$ cat config.mk
export PLATFORM = asap7
export DESIGN_NAME = or_gate_sequencer
export DESIGN_NICKNAME = d
export VERILOG_FILES = /design/src/rtl/or_seq_pkg.sv /design/src/rtl/or_gate_sequencer_settle_timer.sv /design/src/rtl/or_gate_sequencer.sv
export SDC_FILE = /design/constraint.sdc
export NUM_CORES = 1
export LEC_CHECK = 0
export BUFFER_PORTS_ARGS = -buffer_cell BUFx2_ASAP7_75t_R
export CAP_MARGIN = 30
export CORE_MARGIN = 1.2
export CORE_UTILIZATION = 49
export CORNER = BC
export CTS_CLUSTER_SIZE = 40
export DETAILED_ROUTE_END_ITERATION = 7
export HOLD_SLACK_MARGIN = 12.0
export PLACE_DENSITY = 0.75
export SETUP_SLACK_MARGIN = 20.0
export SYNTH_ARGS = -nofsm -noshare
export SYNTH_HDL_FRONTEND = slang
export SYNTH_SLANG_ARGS = --single-unit
$ cat constraint.sdc
# times in ps, capacitances in fF
create_clock -name clk -period 175 [get_ports clk]
set_clock_uncertainty 5 [all_clocks]
set_input_delay 35 -clock clk [delete_from_list [all_inputs] [get_ports clk]]
set_output_delay 35 -clock clk [all_outputs]
set_load 2 [all_outputs]
$ cat src/rtl/or_seq_pkg.sv
// Shared types and constants for the OR gate sequencer.
// Optional stop-on-error mode: OR_SEQ_STOP_ON_ERR_EN.
package or_seq_pkg;

    typedef enum logic [2:0] {
        IDLE,
        APPLY,
        SETTLE,
        CHECK,
        DONE
    } state_t;

    localparam int NUM_VECTORS = 4;
    localparam int ERR_W       = 3;
    localparam int IDX_W       = 2;
    localparam int CNT_W       = 4;

    localparam logic [ERR_W-1:0] ERR_MAX = 3'd4;

    function automatic logic [ERR_W-1:0] sat_inc(input logic [ERR_W-1:0] v);
        return (v >= ERR_MAX) ? ERR_MAX : v + 1'b1;
    endfunction

endpackage

$ cat src/rtl/or_gate_sequencer_settle_timer.sv
// Down-counter that times the SETTLE wait of the OR gate sequencer.
// Loaded while a vector is applied, counts down while settling.
module settle_timer
    import or_seq_pkg::*;
(
    input  logic             clk,
    input  logic             rst,
    input  logic             load,
    input  logic             en,
    input  logic [CNT_W-1:0] load_val,
    output logic             expired
);

    logic [CNT_W-1:0] count;

    always_ff @(posedge clk or posedge rst) begin
        if (rst) begin
            count <= '0;
        end else if (load) begin
            count <= load_val;
        end else if (en && count != '0) begin
            count <= count - 1'b1;
        end
    end

    assign expired = en && (count == '0);

endmodule

$ cat src/rtl/or_gate_sequencer.sv
// Drives the four OR truth-table vectors to an external gate and checks Y.
// Define OR_SEQ_STOP_ON_ERR_EN to end a run at the first mismatch.
module or_gate_sequencer
    import or_seq_pkg::*;
#(
    parameter int SETTLE_CYCLES = 2
) (
    input  logic             clk,
    input  logic             rst,
    input  logic             start,
    output logic             A,
    output logic             B,
    input  logic             Y,
    output logic             busy,
    output logic             done,
    output logic             pass,
    output logic [ERR_W-1:0] err_count,
    output logic [IDX_W-1:0] vec_idx
);

    state_t           state;
    state_t           state_n;
    logic             drive;
    logic             expired;
    logic             mismatch;
    logic             last_vec;
    logic [ERR_W-1:0] err_next;

    settle_timer u_timer (
        .clk      (clk),
        .rst      (rst),
        .load     (state == APPLY),
        .en       (state == SETTLE),
        .load_val (CNT_W'(SETTLE_CYCLES - 1)),
        .expired  (expired)
    );

    // Operands are only presented while a vector is in flight.
    assign drive = (state == APPLY) || (state == SETTLE) || (state == CHECK);
    assign A     = drive & vec_idx[1];
    assign B     = drive & vec_idx[0];
    assign busy  = drive;
    assign done  = (state == DONE);

    assign mismatch = (state == CHECK) && (Y != (A | B));
    assign last_vec = (vec_idx == IDX_W'(NUM_VECTORS - 1));
    assign err_next = mismatch ? sat_inc(err_count) : err_count;

    always_ff @(posedge clk or posedge rst) begin
        if (rst) begin
            state <= IDLE;
        end else begin
            state <= state_n;
        end
    end

    always_comb begin
        state_n = state;
        unique case (state)
            IDLE: begin
                if (start) state_n = APPLY;
            end
            APPLY: begin
                state_n = SETTLE;
            end
            SETTLE: begin
                if (expired) state_n = CHECK;
            end
            CHECK: begin
`ifdef OR_SEQ_STOP_ON_ERR_EN
                if (mismatch || last_vec) state_n = DONE;
                else                      state_n = APPLY;
`else
                if (last_vec) state_n = DONE;
                else          state_n = APPLY;
`endif
            end
            DONE: begin
                state_n = IDLE;
            end
            default: begin
                state_n = IDLE;
            end
        endcase
    end

    always_ff @(posedge clk or posedge rst) begin
        if (rst) begin
            vec_idx   <= '0;
            err_count <= '0;
            pass      <= 1'b0;
        end else begin
            if (state == IDLE && start) begin
                vec_idx   <= '0;
                err_count <= '0;
                pass      <= 1'b0;
            end
            if (state == CHECK) begin
                err_count <= err_next;
                if (state_n == APPLY) vec_idx <= vec_idx + 1'b1;
                // Verdict must already be valid in the DONE cycle.
                if (state_n == DONE) pass <= (err_next == '0);
            end
        end
    end

endmodule

---- Yosys cells after proc, flatten, opt, wreduce, memory -nomap -nowiden ----
Cells that the tools add are included.
word-level totals
  register bits after elaboration ......... 13
operators by class
  $add $sub $neg .......................... 3
  magnitude comparators ................... 1
  reduce and logical (&&, ||, !) cells .... 12
  muxes and demuxes ....................... 16
  bitwise logic cells ..................... 3
  eq/ne operators ......................... 8
operator list
  cell                                                                    number
  3-bit 2-to-1 mux                                                        7
  3-bit one-hot mux with 4 select lines                                   1
  4-bit 2-to-1 mux                                                        2
  3-bit by 1-bit equality test with 1-bit output (second input constant)  2
  3-bit by 2-bit equality test with 1-bit output (second input constant)  2
  3-bit equality test (second input constant)                             2
  3-bit logical NOT                                                       2
  2-bit 2-to-1 mux                                                        3
  1-bit logical AND                                                       4
  4-bit logical NOT                                                       1
  2-bit nonzero test                                                      2
  4-bit nonzero test                                                      1
  4-bit by 1-bit subtractor with 4-bit output (second input constant)     1
  3-bit by 1-bit adder with 3-bit output (second input constant)          1
  3-bit greater-or-equal comparator (second input constant)               1
  1-bit 2-to-1 mux                                                        3
  2-bit by 1-bit adder with 2-bit output (second input constant)          1
  1-bit bitwise AND                                                       2
  2-bit equality test (second input constant)                             1
  1-bit logical OR                                                        2
  1-bit inequality test                                                   1
  1-bit bitwise OR                                                        1

---- Logic depth before layout (Yosys ltp) ----
Gate-level depths: netlist (run 1).
  depth after elaboration ................. 11
  depth in mapped cells ................... 5

---- Modules after synthesis ----
A second synthesis (run 1) with hierarchy kept.
unflattened totals
  cells, all modules ...................... 90
  area, all modules ....................... 12.626 um^2
modules (own cells, without submodules)
  module             instances  area an instance (um^2)  seq. area each (um^2)  cells an instance
  or_gate_sequencer  1          8.529                    3.412                  60
  settle_timer       1          4.097                    1.516                  30

---- Least setup slack after synthesis (run 1) ----
No wires, ideal clock.
  kind .................................... flip-flop to flip-flop
  start ................................... register state[1]
  end ..................................... register state[0]
  data arrival time ....................... 149.7 ps
  period minus slack after synthesis ...... 169.5 ps
  data required time ...................... 155.1 ps
  path slack .............................. 5.5 ps
  stages on the path, launching flop included .. 5
  setup time .............................. 14.9 ps
  path through ............................ DFFASRHQNx1 INVx1 AND3x1 AND3x1 AO221x2
between the ends
  cells in the longest elaborated chain, start to end .. 4
ends and longest elaborated chain
  item                                            line                                              text
  from (decl)                                     or_gate_sequencer.sv:21                           state_t state;
  from (signal assigned)                          or_gate_sequencer.sv:53                           state <= state_n;
  3-bit by 2-bit equality test with 1-bit output  or_gate_sequencer.sv:33, or_gate_sequencer.sv:59
  1-bit logical AND                               or_gate_sequencer_settle_timer.sv:26              assign expired = en && (count == '0);
  3-bit 2-to-1 mux                                or_gate_sequencer.sv:67                           if (expired) state_n = CHECK;
  3-bit one-hot mux with 4 select lines *         or_gate_sequencer.sv:59                           unique case (state)
  net state_n[0]                                  or_gate_sequencer.sv:22                           state_t state_n;
Mark *: on every way through the listed nets, which the timed path passes. The rest lies on a longest branch.
A chain may end at the register's enable or synchronous reset.

---- Worst setup path in the final report (run 1) ----
  start ................................... register state[1]
  end ..................................... output A
between the ends
  cells in the longest elaborated chain, start to end .. 4
ends and longest elaborated chain
  item                                                                                                                     line                     text
  3-bit by 1-bit equality test with 1-bit output / 3-bit by 2-bit equality test with 1-bit output (equally long branches)  or_gate_sequencer.sv:39  assign drive = (state == APPLY) || (state == SETTLE) || (state == CHECK);
  1-bit logical OR                                                                                                         or_gate_sequencer.sv:39
  1-bit logical OR *                                                                                                       or_gate_sequencer.sv:39
  1-bit bitwise AND *                                                                                                      or_gate_sequencer.sv:40  assign A = drive & vec_idx[1];
  to (decl)                                                                                                                or_gate_sequencer.sv:11  output logic A,
Every way passes the cells marked *; elsewhere a longest branch is shown, timed or not.

==> results of run 1 <==
==> power groups by stage <==
| stage | logic, mW | registers, mW | clock network, mW |
|---|---|---|---|
| after CTS | 0.447 | 0.156 | 0.0679 |
| after global placement | 0.334 | 0.176 | 0 |
| after floorplan | 0.267 | 0.179 | 0 |
| after detailed placement | 0.339 | 0.178 | 0 |
| after global routing | 0.512 | 0.161 | 0.0726 |
| final | 0.491 | 0.159 | 0.0672 |
==> worst paths after layout <==
path	startpoint	endpoint	depth (start not counted)
max	state[1]	A	3
max reg2reg	vec_idx[1]	err_count[1]	6
min reg2reg	u_timer.count[3]	u_timer.count[3]	1
min	rst	err_count[2]	2
max in group asynchronous	rst	state[1]	2
min in group clk	Y	pass	4
==> sequential cells by signal, summed over array words and instances (netlist names) <==
| register | cells |
|---|---|
| pass | 1 |
| state | 3 |
| u_timer.count | 4 |
| err_count | 3 |
| vec_idx | 2 |
==> stage by stage <==
step,utilization,instance area [um^2],instances
floorplan,-,11.94,92
global placement,0.6491,14.00,141
detailed placement,0.6491,14.00,141
CTS,0.7383,15.92,162
global route,0.7681,16.56,165
finish,0.7681,16.56,165
==> repair_timing <==
action	CTS	global route
setup buffers	17	3
hold endpoints to repair	0	0
pin swaps	7	7
setup endpoints to repair	15	18
gates resized for setup	10	11
==> cell families (layout without fill, tap and decap cells) <==
logic type,count (synthesis),after routing,share of synthesized area
compound gates,10,10,0.1095
xor+xnor,1,1,0.01583
buf+inv,16,55,0.07520
flops,13,13,0.4459
other cells,1,13,0.003958
simple gates,39,39,0.3496
==> cells in the final DEF (no fill, tap or decap), drive strengths merged <==
cell type,netlist,routed
AO22,2,2
AND3,10,10
NOR2,4,4
AND5,1,1
AO21,1,1
NAND2,5,5
AND4,5,5
OAI22,1,1
OA21,2,2
TIEHI,1,13
OR3,3,3
OR2,3,3
XNOR2,1,1
AO221,1,1
DFFASRHQN,13,13
BUF,1,40
OR4,3,3
OAI21,3,3
AND2,2,2
INV,15,15
NOR3,3,3
==> area by class of cell <==
| class | instances | share of cell area |
|---|---|---|
| tap | 34 | 0.05986 |
| multi-input combinational | 50 | 0.3495 |
| tie | 13 | 0.03433 |
| sequential | 13 | 0.2975 |
| inverter | 15 | 0.04842 |
| timing repair buffer | 36 | 0.1928 |
| clock buffer | 4 | 0.01761 |
==> routing by layer <==
layer | vias up | GRT usage | wire length (um)
M6 | 0 | 0 | 0
M5 | 0 | 0.02971 | 9
M1 | 359 | - | -
M2 | 508 | 0.1260 | 86
M3 | 52 | 0.1363 | 125
M4 | 10 | 0.01157 | 15
M7 | - | 0 | 0
==> worst max-delay path, cell delays in order (launching register included) <==
cell and delay (ps):
DFFASRHQNx1_ASAP7_75t_R 46, NAND2x1_ASAP7_75t_R 22, AND3x1_ASAP7_75t_R 20, BUFx3_ASAP7_75t_R 14
==> flow_summary_export.csv, run 1 <==
group,metric,value,unit
run_status,status,"finished clean",
floorplan,core_box_area,21.56,um^2
cts,clock_transition_at_path_regs,18,ps
route,remaining_antenna_violation_count_after_routing,0,
timing,layout_setup_ws,1.530,ps
power,seqPwrFrac,0.222,
global_route,globalRouteOverflowTotal,0,
route,post_drt_via_cell_ratio,5.630,
finish,post_route_cells_drive_above_1_share,0.4962,
timing,timing_hold_violations_final,0,
power,power.clock.fraction,0.094,
placed_design,placer_s_final_routability_congestion_estimate,0.4791,
cts,htree_num_levels,1,
yosys,synthesis.area,11.05,um^2
worst_setup_path,cp.arrival,133,ps
worst_setup_path,reg2reg_slack,4,ps
timing,setup_tns,0,ps
yosys,yosys_warnings,1,
floorplan,floorplan.die_area,51.11,um^2
yosys,synth.avg_cell_area,0.1382,um^2
cts,clock-root-buffer,"BUFx2_ASAP7_75t_R",
min_path,hold_path_class,"in -> async",
power,power_per_cell_area,43300,nW/um^2
cts,tritoncts,"built",
route,drt_first_iter_violations,29,
yosys,synth.distinct_cells,25,
cts,cts.sinks,13,
finish,multiInputGateArea,5.788,um^2
power,power_report.internal_total,0.4199,mW
power,power,0.7171,mW
finish,fin_nets,136,
global_route,vias_in_the_first_global_route,931,
finish,antenna_cells,0,
finish,nFillCells,110,
floorplan,dieWidth,7.149,um
yosys,postSynth.topFlopCell,"DFFASRHQNx1_ASAP7_75t_R",
worst_setup_path,required_time_of_the_critical_path,135,ps
power,p_sw,0.2972,mW
power,swShare,0.4144,
worst_setup_path,critPathCaptureType,"primary output",
yosys,commonest_cells_in_the_netlist,"DFFASRHQNx1_ASAP7_75t_R (13), INVx1_ASAP7_75t_R (13), AND3x1_ASAP7_75t_R (10)",
route,via_count,929,
global_route,grt_start_max_net_pins,14,
timing,finalWorstPathRequiredPeriod,173.5,ps
yosys,post-synth-top-area-cell,"DFFASRHQNx1_ASAP7_75t_R",
worst_setup_path,crit_type,"reg -> out",
timing,finalMaxSlewViolations,0,
placed_design,placement.setup.worst_slack,12.62,ps
route,finalWirelength,236,um
placed_design,io_buffer_count,13,
global_route,first_pass_grt_wire_length,406,um
route,post_detailed_route_drc_marker_count,0,
yosys,synth-async-reset-ratio,1.000,
yosys,syn-instance-count,80,
cts,cts_hold_buffers,0,
placed_design,dp.final_hpwl,161.9,um
cts,clock_tree.buffer_depth,2,
cts,cts_made_buffers,3,
global_route,grtUsageTotal,0.06263,
timing,achievable_freq,5765,MHz
finish,syn_to_final_growth,49.86,%
timing,final.period_utilization,0.9913,
run,cap_viol_max_count,0,
timing,rsz0062_at_grt,"true",
power,peakVddDrop,15980,uV
route,firstDrtPassIters,2,
cts,clk-insertion-delay-late,31,ps
worst_setup_path,critical_path.max_fanout,4,
floorplan,boundaryPins,14,
route,drt-wirelength-per-cell,1.430,um
timing,timing.hold.ws,13.79,ps
power,total_leakage_power,9.774,nW
timing,slew_headroom,0.7525,
floorplan,floorplan.initialDensity,0.5125,
power,p_comb_frac,0.684,
finish,seq_area,4.928,um^2
timing,timing.final.setup_violations,0,
floorplan,row_count,17,
floorplan,die_h,7.149,um
worst_setup_path,worst_setup_sp_type,"flip-flop",
timing,max_slew.worst_pin.slew,79.19,ps
yosys,synth-seq-area-share,0.4459,
yosys,yosys.area.top_type_share,0.4459,
yosys,synth_area_leaders,"DFFASRHQNx1_ASAP7_75t_R (45%), AND3x1_ASAP7_75t_R (7.9%), INVx1_ASAP7_75t_R (5.1%)",
yosys,ys_seq_elements,13,
Power figures use the tool's default switching activity.
==> run 2, diff against run 1 <==
- CELL_PAD_IN_SITES_DETAIL_PLACEMENT: unset -> 0
- CELL_PAD_IN_SITES_GLOBAL_PLACEMENT: unset -> 1
- CORE_UTILIZATION: 49 -> 43
- PLACE_DENSITY: 0.75 -> unset
- PLACE_DENSITY_LB_ADDON: unset -> 0.1
- TNS_END_PERCENT: unset -> 20
- clock period: 175 -> 170 ps (I/O delays scaled with it)
==> flow_summary_export.csv, run 2 (synthesized netlist as in run 1, its figures left out) <==
group,metric,value,unit
route,drt_first_iter_violations,21,
worst_setup_path,crit_type,"reg -> out",
floorplan,row_count,18,
floorplan,dieWidth,7.469,um
min_path,hold_path_class,"in -> async",
route,remaining_antenna_violation_count_after_routing,0,
cts,clk-insertion-delay-late,31,ps
global_route,grtUsageTotal,0.05120,
timing,layout_setup_ws,-3.291,ps
global_route,grt_start_max_net_pins,14,
cts,cts_made_buffers,3,
power,power_per_cell_area,42960,nW/um^2
worst_setup_path,critical_path.max_fanout,4,
route,post_detailed_route_drc_marker_count,0,
worst_setup_path,cp.arrival,134,ps
timing,timing.hold.ws,13.51,ps
cts,clock_transition_at_path_regs,17,ps
placed_design,dp.final_hpwl,155.9,um
cts,clock-root-buffer,"BUFx2_ASAP7_75t_R",
timing,timing.final.setup_violations,2,
timing,achievable_freq,5771,MHz
timing,timing_hold_violations_final,0,
route,m4_length,12,um
route,m3WireLength,107,um
timing,slew_headroom,0.7477,
floorplan,floorplan.initialDensity,0.4528,
global_route,vias_in_the_first_global_route,814,
run_status,status,"finished with violations",
finish,antenna_cells,0,
run,cap_viol_max_count,0,
worst_setup_path,critPathCaptureType,"primary output",
finish,syn_to_final_growth,40.50,%
cts,clock_tree.buffer_depth,2,
finish,largest_register_ff_count,4,
timing,rsz0062_at_grt,"true",
timing,finalWorstPathRequiredPeriod,173.3,ps
timing,final.period_utilization,1.019,
route,via_count,836,
run_status,violations,"setup timing",
finish,post_route_cells_drive_above_1_share,0.4286,
cts,tritoncts,"built",
placed_design,placer_s_final_routability_congestion_estimate,0.4731,
route,firstDrtPassIters,2,
global_route,globalRouteOverflowTotal,0,
finish,final_common_cell,"BUFx3_ASAP7_75t_R",
finish,top_library_cells_by_usage_in_the_layout_fill_and_taps_aside,"BUFx3_ASAP7_75t_R (19), DFFASRHQNx1_ASAP7_75t_R (13), TIEHIx1_ASAP7_75t_R (13), BUFx2_ASAP7_75t_R (8)",
floorplan,boundaryPins,14,
cts,htree_num_levels,1,
power,total_leakage_power,8.368,nW
route,m2_length,80,um
timing,max_slew.worst_pin.slew,80.74,ps
floorplan,floorplan.die_area,55.79,um^2
route,route.top_layer_used,"M5",
global_route,first_pass_grt_wire_length,368,um
route,finalWirelength,215,um
floorplan,core_box_area,24.41,um^2
power,peakVddDrop,13000,uV
placed_design,placement.setup.worst_slack,8.056,ps
worst_setup_path,required_time_of_the_critical_path,131,ps
cts,cts.sinks,13,
worst_setup_path,worst_setup_sp_type,"flip-flop",
finish,biggestRegsByFlops,"u_timer.count (4), err_count (3), state (3)",
placed_design,io_buffer_count,13,
finish,fin_nets,124,
timing,finalMaxSlewViolations,0,
finish,registers.top_by_ff_count,"u_timer.count",
finish,final_core_util,0.6362,
floorplan,die_h,7.469,um
route,post_drt_via_cell_ratio,5.394,
route,drt-wirelength-per-cell,1.387,um
run 2: cell count changes in the layout (fill, tap and decap cells not counted), sizes merged:
cell | previous run | this run
BUF | 40 | 28
run 2: path summary, 6_finish.rpt:
kind	from	to	slack, ps	cells after the start
max	state[1]	A	-3	3
max in group asynchronous	rst	vec_idx[0]	132	2
min reg2reg	u_timer.count[3]	u_timer.count[3]	45	1
max reg2reg	vec_idx[1]	err_count[1]	7	5
min	rst	u_timer.count[1]	14	2
min in group clk	Y	pass	37	4
run 2: cell type report:
class | instances | area, um^2
tap | 36 | 1.050
fill | 143 | 8.879
timing repair buffer | 24 | 2.100
clock buffer | 4 | 0.2916
tie | 13 | 0.5686
sequential | 13 | 4.928
multi-input combinational | 50 | 5.788
inverter | 15 | 0.8019
run 2: routing by layer:
metal / GRT usage / up-vias
M7: 0 / -
M6: 0 / 0
M5: 0.03489 / 0
M4: 0.01593 / 12
M3: 0.1026 / 29
M2: 0.09800 / 459
M1: - / 336
run 2: per-stage QoR:
stage	cells	setup TNS (ps)	instance area (um^2)	power (mW)
global placement	144	0	14.14	0.5319
detailed placement	144	0	14.14	0.5343
CTS	154	-5.606	15.34	0.6538
global route	155	-23.64	15.53	0.6961
floorplan	92	0	11.94	0.4596
finish	155	-6.101	15.53	0.6670
run 2: repair_timing:
| item | in CTS | in global routing |
|---|---|---|
| resized for setup | 15 | 5 |
| setup buffers | 6 | 1 |
| hold buffers | 0 | 0 |
| pin swaps | 13 | 14 |
| setup endpoints to repair | 16 | 17 |
run 2: report_power, final:
group          switching [mW]  internal [mW]  total (mW)
clock                  0.0371         0.0313      0.0684
sequential             0.0331          0.136       0.169
combinational           0.213          0.216       0.429
run 2: worst max-delay path: stages, from the launching register on:
cell and delay (ps):
DFFASRHQNx1_ASAP7_75t_R 46, NAND2x1_ASAP7_75t_R 23, AND3x1_ASAP7_75t_R 20, BUFx3_ASAP7_75t_R 14
==> run 3, diff against run 2 <==
- CORE_UTILIZATION: 43 -> 39
- RECOVER_POWER: unset -> 25
- clock period: 170 -> 150 ps (I/O delays scaled with it)
==> flow_summary_export.csv, run 3 (synthesized netlist as in run 1, its figures left out) <==
group,metric,value,unit
route,firstDrtPassIters,3,
placed_design,standard_cell_area_after_detailed_placement,15.16,um^2
cts,cts_made_buffers,3,
floorplan,boundaryPins,14,
finish,fin_area,16.48,um^2
worst_setup_path,crit_type,"reg -> out",
finish,syn_to_final_growth,49.07,%
placed_design,dp.final_hpwl,174.5,um
worst_setup_path,worst_setup_sp_type,"flip-flop",
finish,largest_register_ff_count,4,
timing,achievable_freq,5794,MHz
global_route,vias_in_the_first_global_route,868,
run_status,status,"finished with violations",
cts,htree_num_levels,1,
finish,registers.top_by_ff_count,"u_timer.count",
floorplan,floorplan.die_area,59.64,um^2
floorplan,row_count,19,
route,remaining_antenna_violation_count_after_routing,0,
finish,antenna_cells,0,
timing,finalMaxSlewViolations,0,
timing,layout_setup_ws,-22.59,ps
floorplan,core_box_area,26.87,um^2
run,cap_viol_max_count,0,
worst_setup_path,required_time_of_the_critical_path,115,ps
finish,final_common_cell,"BUFx3_ASAP7_75t_R",
cts,tritoncts,"built",
route,finalWirelength,218,um
timing,timing_hold_violations_final,0,
min_path,hold_path_class,"in -> async",
route,via_count,865,
route,drt-wirelength-per-cell,1.305,um
power,power,0.8088,mW
timing,finalWorstPathRequiredPeriod,172.6,ps
finish,top_library_cells_by_usage_in_the_layout_fill_and_taps_aside,"BUFx3_ASAP7_75t_R (28), DFFASRHQNx1_ASAP7_75t_R (13), TIEHIx1_ASAP7_75t_R (13), BUFx2_ASAP7_75t_R (8)",
run_status,violations,"setup timing",
cts,clk-insertion-delay-late,30,ps
cts,clock-root-buffer,"BUFx2_ASAP7_75t_R",
power,power_per_cell_area,49090,nW/um^2
global_route,grt_start_max_net_pins,14,
power,total_leakage_power,9.457,nW
cts,cts.sinks,13,
power,peakVddDrop,21430,uV
timing,max_slew.worst_pin.slew,79.62,ps
global_route,first_pass_grt_wire_length,381,um
timing,final.period_utilization,1.151,
floorplan,dieWidth,7.723,um
floorplan,floorplan.initialDensity,0.4113,
global_route,globalRouteOverflowTotal,0,
global_route,grtUsageTotal,0.04982,
route,post_detailed_route_drc_marker_count,0,
timing,slew_headroom,0.7512,
finish,biggestRegsByFlops,"u_timer.count (4), err_count (3), state (3)",
worst_setup_path,critPathCaptureType,"primary output",
cts,clock_transition_at_path_regs,17,ps
route,post_drt_via_cell_ratio,5.180,
finish,post_route_cells_drive_above_1_share,0.4884,
floorplan,die_h,7.723,um
finish,fin_nets,134,
timing,rsz0062_at_grt,"true",
timing,timing.final.setup_violations,18,
worst_setup_path,cp.arrival,138,ps
route,drt_first_iter_violations,13,
placed_design,io_buffer_count,13,
worst_setup_path,critical_path.max_fanout,4,
cts,clock_tree.buffer_depth,2,
placed_design,placer_s_final_routability_congestion_estimate,0.4958,
## run 3: per-stage QoR
| step | hold slack [ps] | setup TNS, ps | cells | util | worst slack (ps) |
|---|---|---|---|---|---|
| 3_3_place_gp | 44.45 | -16.85 | 157 | 0.5643 | -6.461 |
| 2_1_floorplan | 27.55 | -20.68 | 92 | - | -7.886 |
| 4_1_cts | 21.73 | -166.8 | 167 | 0.6077 | -22.82 |
| 3_5_place_dp | 44.30 | -29.69 | 157 | 0.5643 | -8.716 |
| 6_report | 21.28 | -172.2 | 167 | 0.6131 | -22.59 |
| 5_1_grt | 21.35 | -251.3 | 167 | 0.6131 | -28.12 |
## run 3: routing by layer
metal | up-vias | wire length [um] | track usage
M1 | 356 | - | -
M2 | 459 | 86 | 0.1048
M3 | 42 | 106 | 0.1031
M4 | 8 | 17 | 0.01331
M5 | 0 | 7 | 0.02155
M6 | 0 | 0 | 0
M7 | - | 0 | 0
## run 3: path summary, 6_finish.rpt
check / depth (start not counted) / end / from / slack (ps)
max: 4 / B / state[0] / -23
min: 3 / u_timer.count[3] / rst / 21
max reg2reg: 5 / state[0] / state[1] / -17
min reg2reg: 2 / pass / pass / 47
max in group asynchronous: 3 / vec_idx[0] / rst / 103
min in group clk: 4 / pass / Y / 33
## run 3: timing repair
action	CTS	global route
setup buffers	5	0
resized for setup	19	4
pin swaps	5	2
endpoints found under the setup margin	23	23
hold endpoints to repair	13	0
hold buffers	1	0
## run 3: worst max-delay path, cell delays in order (launching register included)
cell	delay, ps
DFFASRHQNx1_ASAP7_75t_R	45
BUFx3_ASAP7_75t_R	19
NAND2x2_ASAP7_75t_R	11
AND3x1_ASAP7_75t_R	19
BUFx3_ASAP7_75t_R	14
## run 3: final cells by class
type,count,area (um^2)
clock buffer,4,0.2916
fill,170,10.40
inverter,15,0.7873
multi-input combinational,50,5.788
sequential,13,4.928
tap,38,1.108
tie,13,0.5686
timing repair buffer,34,3.003
## run 3: power by group
group	internal, mW	leakage (nW)	switching (mW)
Combinational	0.287	7.90	0.258
Clock	0.0354	0.174	0.0414
Sequential	0.155	1.38	0.0328
Total	0.477	9.46	0.332
